### config.mk
export PLATFORM = ihp-sg13g2
export DESIGN_NAME = vga_timing_gen
export DESIGN_NICKNAME = d
export VERILOG_FILES = /design/src/rtl/vga_timing_gen.sv
export SDC_FILE = /design/constraint.sdc
export NUM_CORES = 1
export LEC_CHECK = 0
export BUFFER_PORTS_ARGS = -buffer_cell sg13g2_buf_2
export CELL_PAD_IN_SITES_DETAIL_PLACEMENT = 0
export CELL_PAD_IN_SITES_GLOBAL_PLACEMENT = 1
export CORE_MARGIN = 20
export CORE_UTILIZATION = 40
export DETAILED_ROUTE_END_ITERATION = 12
export PLACE_DENSITY = 0.84
export SKIP_CTS_REPAIR_TIMING = 1
export SLEW_MARGIN = 20
export SYNTH_ARGS = -nofsm -noshare
export SYNTH_HDL_FRONTEND = slang
export SYNTH_SLANG_ARGS = --single-unit
export TNS_END_PERCENT = 30
### constraint.sdc
create_clock -name clk_25 -period 1.9 [get_ports clk_25]
set_clock_uncertainty 0.1 [all_clocks]
set_input_delay 0.38 -clock clk_25 [delete_from_list [all_inputs] [get_ports clk_25]]
set_output_delay 0.38 -clock clk_25 [all_outputs]
set_load 0.03 [all_outputs]
### src/rtl/vga_timing_gen.sv
`default_nettype none
// ============================================================================
// Module   : vga_timing_gen
// Brief    : Parametrised VGA raster timing generator with pixel clock-enable,
//            programmable sync polarity and pipeline-aligned sync/blank/de.
// Revision : 1.0 - initial release
// ============================================================================
module vga_timing_gen #(
    parameter int CW        = 10,
    parameter int H_ACTIVE  = 640,
    parameter int H_FP      = 16,
    parameter int H_SYNC    = 96,
    parameter int H_BP      = 48,
    parameter int V_ACTIVE  = 480,
    parameter int V_FP      = 10,
    parameter int V_SYNC    = 2,
    parameter int V_BP      = 33,
    parameter bit HS_POL    = 1'b0,
    parameter bit VS_POL    = 1'b0,
    parameter int PIXEL_DLY = 2,
    parameter int FCW       = 8
) (
    input  logic           clk_25,
    input  logic           rst_n,
    input  logic           ce,
    output logic [CW-1:0]  hs,
    output logic [CW-1:0]  vs,
    output logic           vga_hsync,
    output logic           vga_vsync,
    output logic           sync_b,
    output logic           sync_blank,
    output logic           de,
    output logic           line_start,
    output logic           frame_start,
    output logic [FCW-1:0] frame_cnt
);

    localparam int c_h_total  = H_ACTIVE + H_FP + H_SYNC + H_BP;
    localparam int c_v_total  = V_ACTIVE + V_FP + V_SYNC + V_BP;
    localparam int c_hs_beg   = H_ACTIVE + H_FP;
    localparam int c_hs_end   = c_hs_beg + H_SYNC;
    localparam int c_vs_beg   = V_ACTIVE + V_FP;
    localparam int c_vs_end   = c_vs_beg + V_SYNC;
    localparam logic [CW-1:0] c_h_last = CW'(c_h_total - 1);
    localparam logic [CW-1:0] c_v_last = CW'(c_v_total - 1);

    generate
        if (c_h_total > (1 << CW)) begin : g_chk_h_total
            $error("vga_timing_gen: H_TOTAL does not fit in CW bits");
        end
        if (c_v_total > (1 << CW)) begin : g_chk_v_total
            $error("vga_timing_gen: V_TOTAL does not fit in CW bits");
        end
        if (PIXEL_DLY < 1 || PIXEL_DLY > 8) begin : g_chk_dly
            $error("vga_timing_gen: PIXEL_DLY must be within 1..8");
        end
    endgenerate

    // ------------------------------------------------------------------
    // Raster counters, strobes and frame counter
    // ------------------------------------------------------------------
    logic [CW-1:0]  hs_q, hs_d;
    logic [CW-1:0]  vs_q, vs_d;
    logic [FCW-1:0] fcnt_q, fcnt_d;
    logic           ls_q, ls_d;
    logic           fs_q, fs_d;

    always_comb begin
        hs_d   = hs_q;
        vs_d   = vs_q;
        fcnt_d = fcnt_q;
        ls_d   = 1'b0;
        fs_d   = 1'b0;
        if (ce) begin
            ls_d = (hs_q == '0);
            fs_d = (hs_q == '0) && (vs_q == '0);
            if (hs_q == c_h_last) begin
                hs_d = '0;
                if (vs_q == c_v_last) begin
                    vs_d   = '0;
                    fcnt_d = fcnt_q + FCW'(1);
                end else begin
                    vs_d = vs_q + CW'(1);
                end
            end else begin
                hs_d = hs_q + CW'(1);
            end
        end
    end

    always_ff @(posedge clk_25 or negedge rst_n) begin
        if (!rst_n) begin
            hs_q   <= '0;
            vs_q   <= '0;
            fcnt_q <= '0;
            ls_q   <= 1'b0;
            fs_q   <= 1'b0;
        end else begin
            hs_q   <= hs_d;
            vs_q   <= vs_d;
            fcnt_q <= fcnt_d;
            ls_q   <= ls_d;
            fs_q   <= fs_d;
        end
    end

    // ------------------------------------------------------------------
    // Window decode of the current raster position
    // ------------------------------------------------------------------
    logic [31:0] w_h32;
    logic [31:0] w_v32;
    logic        w_h_act;
    logic        w_v_act;
    logic        w_hsync_act;
    logic        w_vsync_act;
    logic [2:0]  w_dec;
    logic [2:0]  w_tap;

    // Widen before comparing so window ends equal to 2^CW stay representable.
    assign w_h32       = 32'(hs_q);
    assign w_v32       = 32'(vs_q);
    assign w_h_act     = (w_h32 < 32'(H_ACTIVE));
    assign w_v_act     = (w_v32 < 32'(V_ACTIVE));
    assign w_hsync_act = (w_h32 >= 32'(c_hs_beg)) && (w_h32 < 32'(c_hs_end));
    assign w_vsync_act = (w_v32 >= 32'(c_vs_beg)) && (w_v32 < 32'(c_vs_end));
    assign w_dec       = {w_hsync_act, w_vsync_act, w_h_act & w_v_act};

    // ------------------------------------------------------------------
    // Alignment pipeline: PIXEL_DLY-1 stages here, the last is the output
    // register so that every pin comes straight from a flop.
    // ------------------------------------------------------------------
    generate
        if (PIXEL_DLY == 1) begin : g_tap_direct
            assign w_tap = w_dec;
        end else begin : g_tap_pipe
            logic [2:0] pipe_q [PIXEL_DLY-1];

            always_ff @(posedge clk_25 or negedge rst_n) begin
                if (!rst_n) begin
                    for (int i = 0; i < PIXEL_DLY - 1; i++) begin
                        pipe_q[i] <= 3'b000;
                    end
                end else if (ce) begin
                    pipe_q[0] <= w_dec;
                    for (int i = 1; i < PIXEL_DLY - 1; i++) begin
                        pipe_q[i] <= pipe_q[i-1];
                    end
                end
            end

            assign w_tap = pipe_q[PIXEL_DLY-2];
        end
    endgenerate

    logic hsync_q, hsync_d;
    logic vsync_q, vsync_d;
    logic syncb_q, syncb_d;
    logic blank_q, blank_d;
    logic de_q,    de_d;

    always_comb begin
        hsync_d = hsync_q;
        vsync_d = vsync_q;
        syncb_d = syncb_q;
        blank_d = blank_q;
        de_d    = de_q;
        if (ce) begin
            hsync_d = w_tap[2] ? HS_POL : ~HS_POL;
            vsync_d = w_tap[1] ? VS_POL : ~VS_POL;
            syncb_d = ~(w_tap[2] | w_tap[1]);
            blank_d = ~w_tap[0];
            de_d    = w_tap[0];
        end
    end

    always_ff @(posedge clk_25 or negedge rst_n) begin
        if (!rst_n) begin
            hsync_q <= ~HS_POL;
            vsync_q <= ~VS_POL;
            syncb_q <= 1'b1;
            blank_q <= 1'b1;
            de_q    <= 1'b0;
        end else begin
            hsync_q <= hsync_d;
            vsync_q <= vsync_d;
            syncb_q <= syncb_d;
            blank_q <= blank_d;
            de_q    <= de_d;
        end
    end

    assign hs          = hs_q;
    assign vs          = vs_q;
    assign vga_hsync   = hsync_q;
    assign vga_vsync   = vsync_q;
    assign sync_b      = syncb_q;
    assign sync_blank  = blank_q;
    assign de          = de_q;
    assign line_start  = ls_q;
    assign frame_start = fs_q;
    assign frame_cnt   = fcnt_q;

endmodule
`default_nettype wire

==> impl_metrics.json, run 1 <==
{
  "status": "completed",
  "antenna_found_initial": 0,
  "htree_num_levels": 3,
  "ys_types": 27,
  "grt_usage_pct": 4.78,
  "initial_core_util_pct": 43.2,
  "row_count": 22,
  "critPathLaunchType": "register",
  "cts.sinks": 38,
  "crit_path_end_kind": "register",
  "report.final.hold_viol_count": 0,
  "multi_input_area_mm2": 0.00119,
  "worst_pin_slew_ps": 330,
  "criticalPathCategory": "register to register",
  "finalSetupViolations": 0,
  "ys.flop_type": "dfrbpq_1",
  "pre_cts_slack_ps": 256,
  "rsz0062_at_grt": "false",
  "io_pins": 38,
  "synth-seq-area-share_pct": 58.4,
  "fin_cells": 222,
  "numCtsBuffers": 9,
  "dieArea_mm2": 0.0167,
  "port-buffer-count": 37,
  "crit_fanout": 6,
  "wl_per_cell_um": 24.4,
  "via_count": 1285,
  "nets": 225,
  "tritoncts": "done",
  "dpl.cell_count": 211,
  "fin_util_pct": 50.2,
  "drc_errors": 0,
  "p_per_area_mw_per_mm2": 482,
  "place_hpwl_um": 4160,
  "yosys.area.top_type": "dfrbpq_1",
  "hp-class": "register to register",
  "grt_pass1_wl_um": 8600,
  "max_freq_mhz": 645,
  "drt_iter0_markers": 54,
  "worstPathRequired_ps": 1890,
  "synthesis.nets": 168,
  "syn2layout_area_growth_pct": 16.3,
  "p_leak_uw": 0.244,
  "netlist_instances": 165,
  "die_y_um": 129,
  "avgSynthCellArea_um2": 19.3,
  "fin_ws_ps": 349,
  "finalSetupTns_ps": 0,
  "slew_viol_final": 0,
  "synth.area.top_cells": "dfrbpq_1 (58%), xnor2_1 (8.2%), nand2_1 (3.6%)",
  "firstDrtPassIters": 4,
  "fill_cells": 437,
  "clockRootBuffer": "buf_4",
  "drive_gt1_share_pct": 23.9,
  "finalCritPeriodShare_pct": 81.6,
  "cts.path.max_buffers": 2,
  "yosys_warnings": 1,
  "synth.most_common_cell": "dfrbpq_1",
  "vias_per_cell": 5.79,
  "irDropWorstVdd_mv": 3.86,
  "grt_max_degree": 9,
  "worst_skew_pair.late_latency_ps": 220,
  "antenna_cells": 0,
  "chipWidth_um": 129,
  "relSlewSlack_pct": 86.8,
  "num_tap_cells": 0,
  "synth_top_area_share_pct": 58.4,
  "netlist_area_mm2": 0.00319,
  "gp_congestion": 0.504,
  "drt-total-wl_um": 5420,
  "drv_fanout": 0,
  "cap_viol_max_count": 0,
  "fp.coreArea_mm2": 0.00738,
  "synth_seq_cells": 38,
  "synthTopCellsByCount": "dfrbpq_1 (38), xnor2_1 (18), nand2_1 (16), inv_1 (15), o21ai_1 (11)",
  "seq_area_mm2": 0.00186,
  "clkSlewWorstSetupHoldPaths_ps": 40,
  "layout_min_cycle_time_ps": 1550,
  "grt.overflow.total": 0,
  "worstPathArrival_ps": 1540,
  "drtAntennaViolNets": 0,
  "grt_pass1_vias": 1364,
  "regToRegSetupSlack_ps": 350
}
-- layout make-up --
type / instances / area share [%]
Multi-Input combinational cell: 108 / 32.2
Timing Repair Buffer: 50 / 11.6
Inverter: 15 / 2.20
Clock buffer: 9 / 3.52
Sequential cell: 38 / 50.2
Clock inverter: 2 / 0.294
-- worst max-delay path: stages (launching register included) --
cell	delay [ps]
dfrbpq_1	240
nor4_1	270
nand4_1	270
or4_1	330
nor2_1	100
xnor2_1	110
-- logic make-up after synthesis --
group / synth area share [%]
flip-flops: 58.4
multiplexers: 1.71
AO/OA/AOI/OAI: 4.15
AND/OR/NAND/NOR: 20.6
XOR/XNOR: 10.9
buffers and inverters: 4.21
-- worst paths after layout --
check                          endpoint  cells past startpoint         start
min in group asynchronous         hs[5]                      1         rst_n
setup reg to reg           frame_cnt[6]                      5         vs[5]
max in group asynchronous         hs[1]                      3         rst_n
setup / recovery           frame_cnt[6]                      5         vs[5]
hold reg to reg            frame_cnt[7]                      1  frame_cnt[7]
hold / removal             frame_cnt[7]                      1  frame_cnt[7]
-- layout by cell type (no fill, tap or decap), types with 9 or more instances in the layout --
master | Yosys | routed
buf_2 | 0 | 37
xnor2_1 | 18 | 18
buf_4 | 1 | 9
buf_1 | 2 | 13
o21ai_1 | 11 | 11
inv_1 | 15 | 17
dfrbpq_1 | 38 | 38
nand4_1 | 9 | 9
nand2_1 | 16 | 16
-- power by group --
group	switching (µW)	internal, µW	total, µW
logic	130	82.7	213
registers	62.7	1160	1220
clock network	175	176	351
-- state kept, by name, indices dropped and copies added (netlist names) --
| name | flops |
|---|---|
| de | 1 |
| hs | 10 |
| frame_cnt | 8 |
| line_start | 1 |
| sync_b | 1 |
| vs | 10 |
| vga_vsync | 1 |
| frame_start | 1 |
| g_tap_pipe.pipe_q | 3 |
| sync_blank | 1 |
| vga_hsync | 1 |
-- through the flow --
stage / area (µm²) / hold slack, ps / total power, µW
final: 3710 / 179 / 1790
after global routing: 3710 / 194 / 1850
after CTS: 3710 / 183 / 1800
after detailed placement: 3570 / 174 / 1460
after global placement: 3570 / 171 / 1450
after floorplan: 3190 / 169 / 1360
-- metal layers --
layer / share of wire (%) / vias up / track usage (%) / routed length [µm]
Metal1: - / 711 / - / -
Metal2: 55 / 563 / 12.3 / 2980
Metal3: 44 / 11 / 7.38 / 2360
Metal4: 1.5 / 0 / 0 / 82
Metal5: 0 / - / 0 / 0
Power figures use the tool's default switching activity.
==> inputs of run 2 (changes only) <==
--- a/config.mk
+++ b/config.mk
@@ -11,7 +11,7 @@
 export CORE_MARGIN = 20
 export CORE_UTILIZATION = 40
 export DETAILED_ROUTE_END_ITERATION = 12
-export PLACE_DENSITY = 0.84
+export PLACE_DENSITY = 0.87
 export SKIP_CTS_REPAIR_TIMING = 1
 export SLEW_MARGIN = 20
 export SYNTH_ARGS = -nofsm -noshare
==> constraint.sdc (replaced) <==
create_clock -name clk_25 -period 1.4 [get_ports clk_25]
set_clock_uncertainty 0.1 [all_clocks]
set_input_delay 0.28 -clock clk_25 [delete_from_list [all_inputs] [get_ports clk_25]]
set_output_delay 0.28 -clock clk_25 [all_outputs]
set_load 0.03 [all_outputs]
==> run 2 against run 1 <==
Against the previous run: final area rose by 4.6%; flip-flop and latch count unchanged; register-to-register slack got worse by 270 ps; non-clock buffer count up 22; critical path depth grew 1; via count increased by 6.9%; cell count up 9.9%; maximum frequency grew 17%; clock power grew 36%; critical path type unchanged.
==> impl_metrics.json, run 2 (synthesis results as in run 1) <==
{
  "status": "completed",
  "worstPathRequired_ps": 1400,
  "startpoint": "hs[5]",
  "row_count": 22,
  "clkSlewWorstSetupHoldPaths_ps": 40,
  "dpl.cell_count": 233,
  "finalSetupViolations": 0,
  "p_sw_share_pct": 20.8,
  "htree_num_levels": 3,
  "internal_power_uw": 1940,
  "numCtsBuffers": 9,
  "grt_util_metal2_pct": 12.9,
  "io_pins": 38,
  "p_per_area_mw_per_mm2": 631,
  "antenna_found_initial": 0,
  "hp-class": "register to register",
  "gr-max-usage-layer": "Metal2",
  "drt_iter0_markers": 55,
  "power_frac_clock_pct": 19.6,
  "worst_pin_slew_ps": 264,
  "final_cell_mix": "dfrbpq_1 (38), buf_2 (38), buf_1 (34)",
  "via_count": 1374,
  "rr_worst_depth": 6,
  "p_switching_uw": 510,
  "power_uw": 2450,
  "layout_min_cycle_time_ps": 1320,
  "syn2layout_area_growth_pct": 21.7,
  "crit_chain": "inv_1, nand4_1, buf_2, or4_1, nor3_2, xor2_1",
  "relSlewSlack_pct": 89.5,
  "drtAntennaViolNets": 0,
  "report.final.hold_viol_count": 0,
  "critPathSlowestCell": "or4_1",
  "fin_cells": 244,
  "seqPwrFrac_pct": 67.3,
  "drt-total-wl_um": 5840,
  "worst_skew_pair.late_latency_ps": 220,
  "grt_usage_pct": 5.05,
  "drv_fanout": 0,
  "die_y_um": 129,
  "irDropWorstVdd_mv": 3.64,
  "fp.coreArea_mm2": 0.00738,
  "p_leak_uw": 0.234,
  "tritoncts": "done",
  "worstHoldStart": "frame_cnt[7]",
  "rsz0062_at_grt": "true",
  "regToRegSetupSlack_ps": 80,
  "use_metal4_pct": 0,
  "drc_errors": 0,
  "cts.path.max_buffers": 2,
  "place_hpwl_um": 4510,
  "min_to": "frame_cnt[7]",
  "grt_pass1_wl_um": 9030,
  "use_metal3_pct": 7.88,
  "grt.overflow.total": 0,
  "r2r-end": "frame_cnt[5]",
  "worstPathArrival_ps": 1330,
  "cap_viol_max_count": 0,
  "grt_max_degree": 9,
  "dieArea_mm2": 0.0167,
  "port-buffer-count": 37,
  "grt_pass1_vias": 1398,
  "p_comb_share_pct": 13.1,
  "gp_congestion": 0.481,
  "antenna_cells": 0,
  "initial_core_util_pct": 43.2,
  "r2r_start": "hs[5]",
  "crit_path_end_kind": "register",
  "wl_per_cell_um": 23.9,
  "num_tap_cells": 0,
  "slowest_delay_ps": 310,
  "clockRootBuffer": "buf_4",
  "critPathLaunchType": "register",
  "criticalPathCategory": "register to register",
  "hold_depth": 1,
  "max_freq_mhz": 755,
  "crit_fanout": 5,
  "vias_per_cell": 5.63,
  "nets": 247,
  "drive_gt1_share_pct": 22.5,
  "chipWidth_um": 129,
  "firstDrtPassIters": 4,
  "fill_cells": 433,
  "finalCritPeriodShare_pct": 94.6,
  "cts.sinks": 38,
  "slew_viol_final": 0
}
run 2: layer usage:
layer   routed length [µm]  share of wire (%)
Metal2                3240                 55
Metal3                2560                 44
Metal4                  47               0.80
Metal5                   0                  0
run 2: metrics by stage:
stage | TNS, ps | instance area, µm² | hold WS (ps) | setup WS, ps | util, %
floorplan | -31.6 | 3190 | 169 | -11.2 | -
global placement | 0 | 3730 | 167 | 18.1 | 50.5
detailed placement | -1.80 | 3730 | 169 | -1.18 | 50.5
CTS | 0 | 3870 | 179 | 29.0 | 52.4
global route | -3.24 | 3880 | 188 | -3.24 | 52.6
finish | 0 | 3880 | 174 | 75.4 | 52.6
run 2: worst max path at each step:
stage	endpoint	slack [ps]	cells after the start
5_1_grt	frame_cnt[6]	-3	6
3_5_place_dp	frame_cnt[7]	-1	6
4_1_cts	frame_cnt[5]	30	5
2_1_floorplan	vs[9]	-10	6
3_3_place_gp	vs[7]	20	7
6_report	frame_cnt[5]	80	6
run 2: layout make-up:
class / count / area [µm²] / share of cell area [%]
clock buffers: 9 / 131 / 3.37
clock inverters: 2 / 10.9 / 0.281
flip-flops and latches: 38 / 1860 / 48.0
multi-input cells: 108 / 1200 / 31.0
repair buffers: 72 / 591 / 15.2
inverters: 15 / 81.6 / 2.10
run 2: power by group through the flow:
stage	Combinational [µW]	Sequential, µW	Clock (µW)
after floorplan	96.3	1750	0
after global routing	354	1660	541
final	322	1650	479
after global placement	325	1660	0
after detailed placement	327	1670	0
after CTS	329	1650	496
run 2: critical path, delay by kind of cell (launching register included):
kind	cells	cell delay (ps)
and+or+nand+nor	3	600
buffers and inverters	2	200
xor gates and xnor gates	1	110
DFF	1	190
==> inputs of run 3 (changes only) <==
--- a/config.mk
+++ b/config.mk
@@ -10,6 +10,7 @@
 export CELL_PAD_IN_SITES_GLOBAL_PLACEMENT = 1
 export CORE_MARGIN = 20
 export CORE_UTILIZATION = 40
+export CTS_BUF_LIST = sg13g2_buf_8 sg13g2_buf_16
 export DETAILED_ROUTE_END_ITERATION = 12
 export PLACE_DENSITY = 0.87
 export SKIP_CTS_REPAIR_TIMING = 1
==> run 3 against run 2 <==
Against the previous run: maximum frequency grew 0.56%; sequential power is essentially flat; final area grew 2.1%; critical endpoint unchanged; largest cell class unchanged.
==> impl_metrics.json, run 3 (synthesis results as in run 1) <==
{
  "drc_errors": 0,
  "hp-class": "register to register",
  "p_leak_uw": 0.232,
  "io_pins": 38,
  "layout_min_cycle_time_ps": 1320,
  "report.final.hold_viol_count": 0,
  "multi_input_area_mm2": 0.00120,
  "cap_viol_max_count": 0,
  "pre_cts_slack_ps": -1.18,
  "worstHoldStart": "frame_cnt[7]",
  "hold_ws_ps": 170,
  "worst_pin_slew_ps": 231,
  "gp_congestion": 0.481,
  "num_tap_cells": 0,
  "dieArea_mm2": 0.0167,
  "finalSetupViolations": 0,
  "power_uw": 2730,
  "drtAntennaViolNets": 0,
  "p_per_area_mw_per_mm2": 690,
  "worstPathArrival_ps": 1260,
  "clkSlewWorstSetupHoldPaths_ps": 30,
  "seq_area_mm2": 0.00186,
  "cts.sinks": 38,
  "worstPathRequired_ps": 1350,
  "max_freq_mhz": 759,
  "via_count": 1381,
  "vias_per_cell": 5.66,
  "drv_fanout": 0,
  "numCtsBuffers": 9,
  "row_count": 22,
  "clockRootBuffer": "buf_8",
  "crit_buf_inv": 2,
  "crit_chain": "inv_1, nand4_1, buf_2, or4_1, nor3_2, xor2_1",
  "grt_usage_pct": 5.02,
  "relSlewSlack_pct": 90.8,
  "slew_viol_final": 0,
  "htree_num_levels": 3,
  "postLayoutCellArea_mm2": 0.00396,
  "firstDrtPassIters": 4,
  "initial_core_util_pct": 43.2,
  "placed_area_mm2": 0.00373,
  "place_hpwl_um": 4510,
  "status": "completed",
  "irDropWorstVdd_mv": 3.03,
  "antenna_cells": 0,
  "slowest_delay_ps": 300,
  "crit_fanout": 5,
  "port-buffer-count": 37,
  "drive_gt1_share_pct": 22.5,
  "criticalPathCategory": "register to register",
  "fin_ws_ps": 82.8,
  "grt.overflow.total": 0,
  "critPathSlowestCell": "or4_1",
  "syn2layout_area_growth_pct": 24.2,
  "startpoint": "hs[5]",
  "grt_pass1_vias": 1395,
  "tritoncts": "done",
  "cp_top_family": "simple AND/OR/NAND/NOR gates",
  "worst_skew_pair.late_latency_ps": 170,
  "r2r_start": "hs[5]",
  "grt_pass1_wl_um": 9080,
  "crit_path_end_kind": "register",
  "fill_cells": 425,
  "wl_per_cell_um": 24.0,
  "drt_iter0_markers": 49,
  "fp.coreArea_mm2": 0.00738,
  "rsz0062_at_grt": "true",
  "cts.path.max_buffers": 2,
  "chipWidth_um": 129,
  "die_y_um": 129,
  "grt_max_degree": 9,
  "finalCritPeriodShare_pct": 94.1,
  "nets": 247,
  "antenna_found_initial": 0,
  "drt-total-wl_um": 5850,
  "final_cell_mix": "dfrbpq_1 (38), buf_2 (38), buf_1 (34)",
  "critPathLaunchType": "register"
}
==> run 3: cell types whose count changed in the layout (fill, tap and decap cells not counted) <==
cell,previous run,this run
buf_4,9,0
buf_8,0,9
==> run 3: cell type report <==
type / instances / share of cell area [%]
clock buffers: 9 / 5.36
clock inverters: 2 / 0.275
inverters: 15 / 2.06
multi-input cells: 108 / 30.4
flip-flops and latches: 38 / 47.0
repair buffers: 72 / 14.9
==> run 3: worst register-to-register path, stage delays in order, from the launching register on <==
cell and delay, ps:
dfrbpq_1 190, inv_1 60, nand4_1 190, buf_2 140, or4_1 300, nor3_2 100
xor2_1 110
==> run 3: final timing paths <==
check	slack, ps	cells after the start	endpoint
min in group asynchronous	250	1	frame_cnt[1]
worst max register to register	80	6	frame_cnt[5]
worst max-delay path	80	6	frame_cnt[5]
worst min-delay path	170	1	frame_cnt[7]
max in group asynchronous	660	2	de
worst min register to register	170	1	frame_cnt[7]
==> run 3: metal layers <==
metal   GRT usage [%]  vias up  wire, µm  share of wire, %
Metal4              0        0       120               2.1
Metal5              0        -         0                 0
Metal3           7.77       21      2520                43
Metal2           12.9      598      3210                55
Metal1              -      762         -                 -
==> run 3: power by group <==
group          internal [µW]  total, µW  switching, µW
Sequential              1580       1650           72.7
Clock                    475        758            282
Combinational            124        322            198
Total                   2180       2730            553
==> run 3: stage by stage <==
step / std cells / utilization, % / TNS [ps]
finish: 244 / 53.7 / 0
global route: 244 / 53.7 / -0.809
CTS: 244 / 53.5 / 0
detailed placement: 233 / 50.5 / -1.80
global placement: 233 / 50.5 / 0
floorplan: 165 / - / -31.6
